**src/rtl/shared_multiplier_scheduler.sv**
```systemverilog
// Round-robin time-sharing of one pipelined unsigned multiplier among NUM_REQ requesters.
// Accept-to-result latency is LATENCY edges; hold freezes the inner stages and drops req_ready, and the output stage loads bubbles.
module shared_multiplier_scheduler #(
    parameter int WIDTH   = 18,
    parameter int NUM_REQ = 4,
    parameter int LATENCY = 3
) (
    input  logic                         clock,
    input  logic                         reset,
    input  logic [NUM_REQ-1:0]           req_valid,
    input  logic [NUM_REQ*WIDTH-1:0]     req_a,
    input  logic [NUM_REQ*WIDTH-1:0]     req_b,
    output logic [NUM_REQ-1:0]           req_ready,
    input  logic                         hold,
    output logic [2*WIDTH-1:0]           result,
    output logic [NUM_REQ-1:0]           result_valid,
    output logic [$clog2(LATENCY+1)-1:0] in_flight,
    output logic [31:0]                  op_count
);
    localparam int PW = $clog2(NUM_REQ);

    logic [PW-1:0]      ptr;
    logic [PW-1:0]      gnt_idx;
    logic               gnt_any;
    logic [NUM_REQ-1:0] gnt_oh;
    logic [WIDTH-1:0]   sel_a;
    logic [WIDTH-1:0]   sel_b;
    logic               accept;

    logic               out_load;
    logic [NUM_REQ-1:0] out_own_nxt;
    logic [2*WIDTH-1:0] out_dat_nxt;

    // Search starts at ptr and wraps, so the first valid requester after the last winner is granted.
    always_comb begin
        logic [PW:0]   sum;
        logic [PW-1:0] cand;
        gnt_any = 1'b0;
        gnt_idx = ptr;
        sum     = '0;
        cand    = '0;
        for (int k = 0; k < NUM_REQ; k++) begin
            sum = {1'b0, ptr} + (PW+1)'(k);
            if (sum >= (PW+1)'(NUM_REQ)) begin
                sum = sum - (PW+1)'(NUM_REQ);
            end
            cand = sum[PW-1:0];
            if (!gnt_any && req_valid[cand]) begin
                gnt_any = 1'b1;
                gnt_idx = cand;
            end
        end
    end

    always_comb begin
        gnt_oh = '0;
        sel_a  = '0;
        sel_b  = '0;
        for (int i = 0; i < NUM_REQ; i++) begin
            if (gnt_any && gnt_idx == PW'(i)) begin
                gnt_oh[i] = 1'b1;
                sel_a     = req_a[i*WIDTH +: WIDTH];
                sel_b     = req_b[i*WIDTH +: WIDTH];
            end
        end
    end

    assign req_ready = (reset && !hold) ? gnt_oh : '0;
    assign accept    = |req_ready;

    always_ff @(posedge clock or negedge reset) begin
        if (!reset) begin
            ptr <= '0;
        end else if (accept) begin
            ptr <= (gnt_idx == PW'(NUM_REQ-1)) ? '0 : gnt_idx + 1'b1;
        end
    end

    generate
        if (LATENCY == 1) begin : g_single
            assign out_load    = accept;
            assign out_own_nxt = req_ready;
            assign out_dat_nxt = {{WIDTH{1'b0}}, sel_a} * {{WIDTH{1'b0}}, sel_b};
        end else begin : g_pipe
            logic               s1_vld;
            logic [NUM_REQ-1:0] s1_own;
            logic [WIDTH-1:0]   s1_a;
            logic [WIDTH-1:0]   s1_b;
            logic [2*WIDTH-1:0] s1_prod;
            logic               tail_vld;
            logic [NUM_REQ-1:0] tail_own;
            logic [2*WIDTH-1:0] tail_dat;

            assign s1_prod = {{WIDTH{1'b0}}, s1_a} * {{WIDTH{1'b0}}, s1_b};

            always_ff @(posedge clock or negedge reset) begin
                if (!reset) begin
                    s1_vld <= 1'b0;
                    s1_own <= '0;
                    s1_a   <= '0;
                    s1_b   <= '0;
                end else if (!hold) begin
                    s1_vld <= accept;
                    s1_own <= req_ready;
                    if (accept) begin
                        s1_a <= sel_a;
                        s1_b <= sel_b;
                    end
                end
            end

            if (LATENCY == 2) begin : g_direct
                assign tail_vld = s1_vld;
                assign tail_own = s1_own;
                assign tail_dat = s1_prod;
            end else begin : g_mid
                // Plain register chain after the multiply, left for retiming into the DSP.
                localparam int M = LATENCY - 2;
                logic               m_vld [M];
                logic [NUM_REQ-1:0] m_own [M];
                logic [2*WIDTH-1:0] m_dat [M];

                always_ff @(posedge clock or negedge reset) begin
                    if (!reset) begin
                        for (int k = 0; k < M; k++) begin
                            m_vld[k] <= 1'b0;
                            m_own[k] <= '0;
                            m_dat[k] <= '0;
                        end
                    end else if (!hold) begin
                        m_vld[0] <= s1_vld;
                        m_own[0] <= s1_own;
                        m_dat[0] <= s1_prod;
                        for (int k = 1; k < M; k++) begin
                            m_vld[k] <= m_vld[k-1];
                            m_own[k] <= m_own[k-1];
                            m_dat[k] <= m_dat[k-1];
                        end
                    end
                end

                assign tail_vld = m_vld[M-1];
                assign tail_own = m_own[M-1];
                assign tail_dat = m_dat[M-1];
            end

            assign out_load    = !hold && tail_vld;
            assign out_own_nxt = tail_own;
            assign out_dat_nxt = tail_dat;
        end
    endgenerate

    // Output stage takes a bubble while held, so each product is shown for exactly one cycle.
    always_ff @(posedge clock or negedge reset) begin
        if (!reset) begin
            result       <= '0;
            result_valid <= '0;
            in_flight    <= '0;
            op_count     <= '0;
        end else begin
            result_valid <= out_load ? out_own_nxt : '0;
            if (out_load) begin
                result   <= out_dat_nxt;
                op_count <= op_count + 32'd1;
            end
            if (accept && !out_load) begin
                in_flight <= in_flight + 1'b1;
            end else if (!accept && out_load) begin
                in_flight <= in_flight - 1'b1;
            end
        end
    end

endmodule

```
**config.mk**
```make
export PLATFORM = asap7
export DESIGN_NAME = shared_multiplier_scheduler
export DESIGN_NICKNAME = d
export VERILOG_FILES = /design/src/rtl/shared_multiplier_scheduler.sv
export SDC_FILE = /design/constraint.sdc
export NUM_CORES = 1
export LEC_CHECK = 0
export ABC_AREA = 1
export BUFFER_PORTS_ARGS = -buffer_cell BUFx2_ASAP7_75t_R
export CORE_MARGIN = 1
export CORE_UTILIZATION = 50
export CORNER = TC
export CTS_BUF_LIST = BUFx8_ASAP7_75t_R BUFx16f_ASAP7_75t_R
export DETAILED_ROUTE_END_ITERATION = 12
export PLACE_DENSITY = 0.71
export SYNTH_ARGS = -nofsm -noshare
export SYNTH_HDL_FRONTEND = slang
export SYNTH_SLANG_ARGS = --single-unit
```
**constraint.sdc**
```tcl
# times in ps, capacitances in fF
create_clock -name clock -period 830 [get_ports clock]
set_input_delay 41.5 -clock clock [delete_from_list [all_inputs] [get_ports clock]]
set_output_delay 41.5 -clock clock [all_outputs]
set_load 3 [all_outputs]
```
==> impl_metrics.yaml, run 1 <==
placed_design:
  portBuffers: 228
  place.gp.congestion: 0.615
  hpwl_um: 4920
  dp.cells: 3065
clock_tree:
  cts_tree: "built"
  cts.path.max_buffers: 2
  worstSkewPairLatency_ps: 83
  cts_max_level: 4
  cts_sinks: 158
  cts_root_buffer: "BUFx8"
  cts_buffers: 17
  cts.reportedPaths.clkPinSlew_ps: 13
die:
  fp-row-count: 89
  dieArea_um2: 684
  die_width_um: 26.1
  start_util_pct: 50.4
  die_y_um: 26.1
  fp.coreArea_um2: 579
  io_pins: 229
drt:
  wl_per_cell_um: 1.85
  drtIter0Drc: 441
  drc_errors: 0
  via_per_inst: 6.28
  via_count: 20100
  wl_um: 5890
  dr.pass1.iters: 4
  ant_nets: 0
timing:
  final-hold-violation-count: 0
  fin_skew_ps: 9.46
  finalCritPeriodShare_pct: 97.0
  fin_crit_ps: 805
  tightest_slew_ps: 243
  fmax_mhz: 1240
  rsz0062_at_grt: "true"
  setup_viol: 0
  max_slew_margin_pct: 23.9
  maxSlewViolCount: 0
setup_path:
  crit_type: "reg -> reg"
  critPathLaunchType: "flip-flop"
  crit_chain: "BUFx6f, NOR2x1, FAx1, INVx1, FAx1, INVx1, FAx1, INVx1, FAx1, INVx1, FAx1, INVx1, FAx1, BUFx3, XOR2x2, AOI21x1, INVx1, AO21x1, INVx1, OA21x2, OAI21x1, AO21x1, XOR2x2, AO21x1"
  worstRegToRegCells: 24
  critPathArrivalTime_ps: 865
  critPathMaxStageDelay_ps: 64
  endpoint_kind: "flip-flop"
  critPathMaxFanout: 18
  cpMostUsedCell: "INVx1"
  critPathRequiredTime_ps: 889
  cpMaxStageDelayCell: "DFFASRHQNx1"
status:
  status: "finished, final reports clean"
logic_synthesis:
  ys_ff_latch: 158
  synthXorXnorAreaFrac_pct: 8.42
  synth_comb_area_leader: "simple AND/OR/NAND/NOR gates"
  synth_warnings: 1
  postSynthCellCount: 2559
  syn_avg_cell_area_um2: 0.114
  seq_area_frac_synth_pct: 20.5
  yosys.area_share.simple_pct: 28.8
  synth_compound_area_share_pct: 11.2
  syn-cell-area_um2: 292
  synth_adder_area_share_pct: 17.4
  synthDistinctLibCells: 32
global_routing:
  grt_usage_pct: 10.9
  grt_pass1_vias: 19800
  grt_pass1_wl_um: 9670
  grt_start_max_net_pins: 72
  grt_overflow_total: 0
worst_hold_path:
  hp-class: "in -> reg"
  min_path_cells: 5
layout:
  synthToLayoutAreaGrowth_pct: 14.1
  fin_cells: 3192
  antenna_cells: 0
  nNetsFinal: 3400
  layout-drive-gt1-share_pct: 24.4
run:
  maxCapViolCount: 0
placed cells by master (no fill, tap or decap), types with 5 or more instances in the layout:
cell type / instances
AO32x1: 7
INVx2: 5
AO22x1: 6
NAND3x1: 11
BUFx2: 305
BUFx3: 52
AND4x1: 5
XNOR2x2: 16
DFFASRHQNx1: 158
AND3x1: 58
BUFx16f: 16
FAx1: 248
INVx1: 690
AOI21x1: 82
NOR2x1: 513
BUFx6f: 31
AO21x1: 83
OA21x2: 42
AND2x2: 97
OAI21x1: 75
XOR2x2: 137
OR2x2: 8
TIEHIx1: 158
NOR3x1: 81
NAND2x1: 98
registers in the layout, summed over array words and instances, names as in the netlist:
signal              flops
g_pipe.g_mid.m_dat     36
g_pipe.g_mid.m_own      4
g_pipe.g_mid.m_vld      1
g_pipe.s1_a            18
g_pipe.s1_b            18
g_pipe.s1_own           4
g_pipe.s1_vld           1
in_flight               2
op_count               32
ptr                     2
result                 36
result_valid            4
layer usage:
layer	routed length, um	part of all wire, %	global-route usage, %
M2	2020	34	25.1
M3	2930	50	22.3
M4	776	13	3.89
M5	160	2.7	2.26
M6	1	0.017	0
M7	0	0	0
final timing paths:
path	startpoint	to	slack, ps
worst max register to register	g_pipe.s1_a[4]$_DFFE_PN0P_	g_pipe.g_mid.m_dat[30]$_DFFE_PN0N_	25
worst min register to register	g_pipe.s1_vld$_DFFE_PN0N_	g_pipe.s1_vld$_DFFE_PN0N_	59
max in group asynchronous	reset	op_count[8]$_DFFE_PN0P_	725
worst max-delay path	g_pipe.s1_a[4]$_DFFE_PN0P_	g_pipe.g_mid.m_dat[30]$_DFFE_PN0N_	25
min in group asynchronous	reset	result[31]$_DFFE_PN0P_	23
worst min-delay path	req_a[5]	g_pipe.s1_a[5]$_DFFE_PN0P_	5
final cells by class:
type                            count  area, um2
Clock buffer                       19       5.66
Clock inverter                     13       1.30
Fill cell                        3063        246
Inverter                          692       30.3
Multi-Input combinational cell   1583        192
Sequential cell                   158       59.9
Tap cell                          178       5.19
Tie cell                          158       6.91
Timing Repair Buffer              391       31.7
stage by stage:
stage	worst slack [ps]	util (%)	TNS, ps	hold slack, ps	instance area, um2
detailed placement	13.3	55.0	0	57.1	318
floorplan	48.3	-	0	20.3	298
global route	-6.63	57.5	-14.8	3.43	333
global placement	21.9	55.0	0	57.4	318
finish	24.5	57.5	0	5.05	333
CTS	5.90	57.2	0	0.0784	331
synth_stat cells:
library cell  number  area share (%)
NAND2x2            3            0.15
BUFx3             14            0.42
AO21x1            83             2.5
BUFx2            105             2.6
NOR2x1           513              15
OA21x2            42             1.5
BUFx4f             2           0.080
AND3x1            58             1.7
AOI211x1           2            0.12
FAx1             248              17
XOR2x2           137             7.5
BUFx6f             4            0.20
NAND3x1           11            0.61
AND2x2            97             2.9
AO32x1             7            0.28
INVx1            691              10
DFFASRHQNx1      158              21
NAND2x1           98             2.9
OAI22x1            1           0.050
AND4x1             5            0.18
XNOR2x2           16            0.88
NOR2x2             1           0.050
OA211x2            4            0.16
AO22x1             6            0.27
NOR3x1            81             4.5
INVx3              1           0.025
AOI21x1           82             3.3
OR2x2              8            0.24
TIEHIx1            1           0.015
AO21x2             1           0.035
OAI21x1           75             3.0
OR3x1              4            0.12
what timing repair did:
action	in CTS	in global routing
hold buffers	78	0
gates resized for setup	0	2
setup buffers	0	17
hold endpoints to repair	63	0
endpoints found under the setup margin	0	9
logic make-up (layout without fill, tap and decap cells):
group | count (synthesis) | count (layout)
adder cells (fa/ha/maj) | 248 | 248
XOR/XNOR | 153 | 153
AO/OA/AOI/OAI | 303 | 303
other | 1 | 158
buffers and inverters | 817 | 1115
flip-flops | 158 | 158
AND/OR/NAND/NOR | 879 | 879
worst max-delay path: cells and delay by family, from the launching register on:
family	cells	cell delay, ps
XOR/XNOR	2	64
buffers and inverters	9	189
AO/OA/AOI/OAI	6	132
AND/OR/NAND/NOR	1	25
adder cells (fa/ha/maj)	6	285
flip-flops	1	64
Power of run 1 is not shown: default switching activity piles up to over one toggle a cycle in this logic, so the estimate is an artifact.
==> run 2: changes to the inputs <==
PLACE_DENSITY = 0.77   (was 0.71)
==> run 2 against run 1 <==
  * Core utilization rose by 0.11 points
  * Cell area rose by 0.20%
  * Critical path depth fell by 2
  * Clock skew fell by 0.39 ps
  * Routed wire length fell by 2.1%
  * Global-route usage fell by 0.19 points
  * Sequential share of layout area barely moved
  * Hold slack got worse by 2.4 ps
  * Setup slack improved by 1.7 ps
==> impl_metrics.yaml, run 2 (synthesized netlist as in run 1, its figures left out) <==
drt:
  drtIter0Drc: 590
  wl_um: 5770
  ant_nets: 0
  wl_per_cell_um: 1.80
  via_count: 20300
  via_per_inst: 6.35
  drc_errors: 0
  dr.pass1.iters: 4
global_routing:
  grt_usage_pct: 10.7
  grt_overflow_total: 0
  grt_start_max_net_pins: 107
  grt_pass1_wl_um: 9600
  grt_pass1_vias: 19800
setup_path:
  crit_type: "reg -> reg"
  crit_start: "g_pipe.s1_a[7]$_DFFE_PN0P_"
  cp.buffers_inverters: 5
  critPathArrivalTime_ps: 858
  cpLargestDelayFamily: "adder cells"
  critPathRequiredTime_ps: 885
  cpMostUsedCell: "FAx1"
  crit_chain: "BUFx6f, INVx1, NAND2x1, FAx1, FAx1, BUFx3, BUFx3, XOR2x2, XOR2x2, FAx1, INVx1, FAx1, XOR2x2, AND2x2, AND3x1, NOR2x1, OAI21x1, AOI21x1, OAI21x1, AO21x1, XNOR2x2, AOI21x1"
  critPathMaxFanout: 17
  cpMaxStageDelayCell: "FAx1"
  endpoint_kind: "flip-flop"
  critPathLaunchType: "flip-flop"
  r2r-start: "g_pipe.s1_a[7]$_DFFE_PN0P_"
  critPathMaxStageDelay_ps: 69
clock_tree:
  cts_root_buffer: "BUFx8"
  cts_tree: "built"
  cts.path.max_buffers: 2
  cts_buffers: 17
  cts.reportedPaths.clkPinSlew_ps: 14
  cts_max_level: 4
  worstSkewPairLatency_ps: 84
  cts_sinks: 158
timing:
  fin_crit_ps: 804
  final-hold-violation-count: 0
  fmax_mhz: 1240
  maxSlewViolCount: 0
  whs_ps: 2.67
  fin_skew_ps: 9.06
  setup_viol: 0
  finalCritPeriodShare_pct: 96.8
  max_slew_margin_pct: 3.47
  tightest_slew_ps: 309
layout:
  layout_common_cells: "INVx1, NOR2x1, BUFx2, FAx1"
  final_cell_area_um2: 333
  final_common_cell: "INVx1"
  synthToLayoutAreaGrowth_pct: 14.3
  layout-drive-gt1-share_pct: 24.4
  final_core_util_pct: 57.6
  antenna_cells: 0
  nFillCells: 2805
  nNetsFinal: 3405
  fin_cells: 3197
  top_regs: "g_pipe.g_mid.m_dat: 36 flops, result: 36 flops, op_count: 32 flops"
die:
  fp.coreArea_um2: 579
  io_pins: 229
  die_width_um: 26.1
  die_y_um: 26.1
  start_util_pct: 50.4
  dieArea_um2: 684
  fp-row-count: 89
placed_design:
  hpwl_um: 4880
  dp.cells: 3074
  portBuffers: 228
  place.gp.congestion: 0.605
  dpl_cell_area_um2: 319
worst_hold_path:
  hp-class: "in -> reg"
  min_from: "req_a[7]"
run:
  maxCapViolCount: 0
status:
  status: "finished, final reports clean"
[run 2: cell count changes in the layout (fill, tap and decap cells not counted)]
| cell | before | now |
|---|---|---|
| BUFx5 | 1 | 0 |
| INVx1 | 690 | 691 |
| BUFx2 | 305 | 285 |
| INVx2 | 5 | 4 |
| BUFx3 | 52 | 74 |
| BUFx8 | 3 | 1 |
| BUFx10 | 1 | 0 |
| INVx3 | 2 | 4 |
| BUFx6f | 31 | 36 |
[run 2: worst paths after layout]
check                                                     end  slack [ps]  cells past startpoint
max                        g_pipe.g_mid.m_dat[28]$_DFFE_PN0N_          26                     22
min                                g_pipe.s1_a[7]$_DFFE_PN0P_           3                      5
max reg2reg                g_pipe.g_mid.m_dat[28]$_DFFE_PN0N_          26                     22
min reg2reg                         g_pipe.s1_vld$_DFFE_PN0N_          58                      1
max in group asynchronous         g_pipe.s1_b[11]$_DFFE_PN0P_         632                      4
min in group asynchronous              result[20]$_DFFE_PN0P_          13                      3
[run 2: layer usage]
metal / vias to the layer above / global-route usage (%) / part of all wire (%) / wire [um]
M1: 7610 / - / - / -
M2: 11100 / 24.7 / 33 / 1930
M3: 1414 / 21.6 / 50 / 2870
M4: 159 / 4.25 / 14 / 834
M5: 4 / 2.19 / 2.4 / 141
M6: 0 / 0 / 0 / 0
M7: - / 0 / 0 / 0
[run 2: stage by stage]
stage / TNS, ps / worst slack, ps
4_1_cts: 0 / 3.23
6_report: 0 / 26.2
3_5_place_dp: 0 / 8.37
3_3_place_gp: 0 / 29.0
2_1_floorplan: 0 / 48.3
5_1_grt: -8.91 / -3.10
[run 2: area by class of cell]
class                      count  area [um2]  area share (%)
tap                          178        5.19            1.56
sequential                   158        59.9            18.0
clock inverter                15        1.41           0.424
clock buffer                  17        5.31            1.59
multi-input combinational   1583         192            57.5
timing repair buffer         396        32.6            9.78
inverter                     692        30.3            9.10
tie                          158        6.91            2.07
[run 2: tightest hold or removal path: cells and delay by family]
family          cells  cell delay (ps)
buf+inv             2               24
compound gates      2               19
simple gates        1               13
[run 2: timing repair]
action,4_1_cts,5_1_grt
setup buffers,0,33
setup endpoints to repair,0,11
resized for setup,0,1
hold endpoints to repair,82,1
hold buffers,57,1
Power of run 2 is left out for the same reason.
==> run 3: changes to the inputs <==
==> constraint.sdc (replaced) <==
# times in ps, capacitances in fF
create_clock -name clock -period 830 [get_ports clock]
set_input_delay 166 -clock clock [delete_from_list [all_inputs] [get_ports clock]]
set_output_delay 166 -clock clock [all_outputs]
set_load 3 [all_outputs]
==> run 3 against run 2 <==
  * Core utilization barely moved
  * First-iteration DRC count down 12%
  * Count of clock-buffer cells in the layout increased by 2
==> impl_metrics.yaml, run 3 (synthesized netlist as in run 1, its figures left out) <==
layout:
  final_common_cell: "INVx1"
  ff_latch_area_um2: 59.9
  top_regs: "g_pipe.g_mid.m_dat: 36 flops, result: 36 flops, op_count: 32 flops"
  layout-drive-gt1-share_pct: 24.1
  multi_input_area_um2: 192
  nNetsFinal: 3387
  final_cell_area_um2: 333
  synthToLayoutAreaGrowth_pct: 14.3
  antenna_cells: 0
  nFillCells: 2827
  layout_common_cells: "INVx1, NOR2x1, FAx1, BUFx2"
timing:
  tightest_slew_ps: 298
  fin_tns_setup_ps: 0
  finalCritPeriodShare_pct: 97.4
  setup_viol: 0
  final-hold-violation-count: 0
  max_slew_margin_pct: 6.96
  fin_skew_ps: 13.6
  fin_crit_ps: 808
  maxSlewViolCount: 0
  worst_slack_ps: 21.7
  fmax_mhz: 1240
  whs_ps: 59.5
die:
  io_pins: 229
  fp.coreArea_um2: 579
  die_width_um: 26.1
  start_util_pct: 50.4
  dieArea_um2: 684
  die_y_um: 26.1
  fp-row-count: 89
clock_tree:
  cts_tree: "built"
  cts_buffers: 17
  cts_root_buffer: "BUFx8"
  cts.path.max_buffers: 2
  cts_sinks: 158
  cts_max_level: 4
  cts_hold_buf: 0
  cts.reportedPaths.clkPinSlew_ps: 14
  worstSkewPairLatency_ps: 89
worst_hold_path:
  hp-class: "reg -> reg"
  min_path_cells: 1
placed_design:
  hpwl_um: 4910
  place_ws_ps: 15.5
  portBuffers: 228
  place.gp.congestion: 0.608
  dpl_cell_area_um2: 319
drt:
  wl_um: 5850
  via_per_inst: 6.39
  drc_errors: 0
  wl_per_cell_um: 1.84
  ant_nets: 0
  via_count: 20300
  drtIter0Drc: 521
  dr.pass1.iters: 4
global_routing:
  grt_pass1_wl_um: 9520
  grt_overflow_total: 0
  grt_start_max_net_pins: 158
  grt_pass1_vias: 19700
  grt_usage_pct: 10.7
setup_path:
  rr_endpoint: "g_pipe.g_mid.m_dat[34]$_DFFE_PN0N_"
  endpoint_kind: "flip-flop"
  critPathMaxFanout: 18
  crit_start: "g_pipe.s1_a[14]$_DFFE_PN0P_"
  worstRegToRegCells: 24
  critPathRequiredTime_ps: 886
  r2r-start: "g_pipe.s1_a[14]$_DFFE_PN0P_"
  critPathArrivalTime_ps: 864
  endpoint: "g_pipe.g_mid.m_dat[34]$_DFFE_PN0N_"
  critPathLaunchType: "flip-flop"
  crit_type: "reg -> reg"
  rrSetupSlack_ps: 22
run:
  maxCapViolCount: 0
status:
  status: "finished, final reports clean"
-- run 3: changes by cell type in the layout (fill, tap and decap cells not counted), sizes merged --
| cell | before | now |
|---|---|---|
| BUF | 413 | 397 |
| INV | 706 | 704 |
-- run 3: repair_timing --
item	CTS	global route
setup endpoints to repair	0	12
resized for setup	0	4
setup buffers	0	72
-- run 3: final cells by class --
type                            instances  area share (%)
Multi-Input combinational cell       1583            57.5
Inverter                              692            9.11
Sequential cell                       158            18.0
Clock inverter                         13           0.398
Clock buffer                           19            1.70
Timing Repair Buffer                  378            9.64
Tie cell                              158            2.07
Tap cell                              178            1.56
-- run 3: worst max-delay path, cell delays in order, from the launching register on --
cell and delay [ps]:
DFFASRHQNx1 71, BUFx6f 33, NOR2x1 23, FAx1 49
INVx1 22, FAx1 42, INVx1 19, FAx1 54
INVx1 20, FAx1 45, INVx1 21, FAx1 47
INVx1 21, FAx1 56, BUFx3 27, XOR2x2 39
AND2x2 26, AND2x2 22, AND3x1 25, INVx1 10
OAI21x1 27, NAND3x1 17, NAND3x1 20, NAND2x1 12
AOI21x1 13
-- run 3: worst min path at each step --
stage | start | endpoint | slack, ps
CTS | g_pipe.s1_vld$_DFFE_PN0N_ | g_pipe.s1_vld$_DFFE_PN0N_ | 60
finish | g_pipe.s1_vld$_DFFE_PN0N_ | g_pipe.s1_vld$_DFFE_PN0N_ | 60
detailed placement | g_pipe.s1_vld$_DFFE_PN0N_ | g_pipe.s1_vld$_DFFE_PN0N_ | 60
global placement | g_pipe.s1_vld$_DFFE_PN0N_ | g_pipe.s1_vld$_DFFE_PN0N_ | 58
floorplan | g_pipe.g_mid.m_dat[2]$_DFFE_PN0N_ | g_pipe.g_mid.m_dat[2]$_DFFE_PN0N_ | 57
global route | g_pipe.s1_vld$_DFFE_PN0N_ | g_pipe.s1_vld$_DFFE_PN0N_ | 61
-- run 3: stage by stage --
step | util, % | instances
CTS | 56.3 | 3107
floorplan | - | 2716
global placement | 55.1 | 3075
global route | 57.6 | 3179
detailed placement | 55.1 | 3075
finish | 57.6 | 3179
-- run 3: metal layers --
metal	wire, um	GRT usage (%)
M2	1980	24.6
M3	2930	21.5
M4	796	4.05
M5	148	2.07
M6	0	0
M7	1	0
Power of run 3 is left out for the same reason.
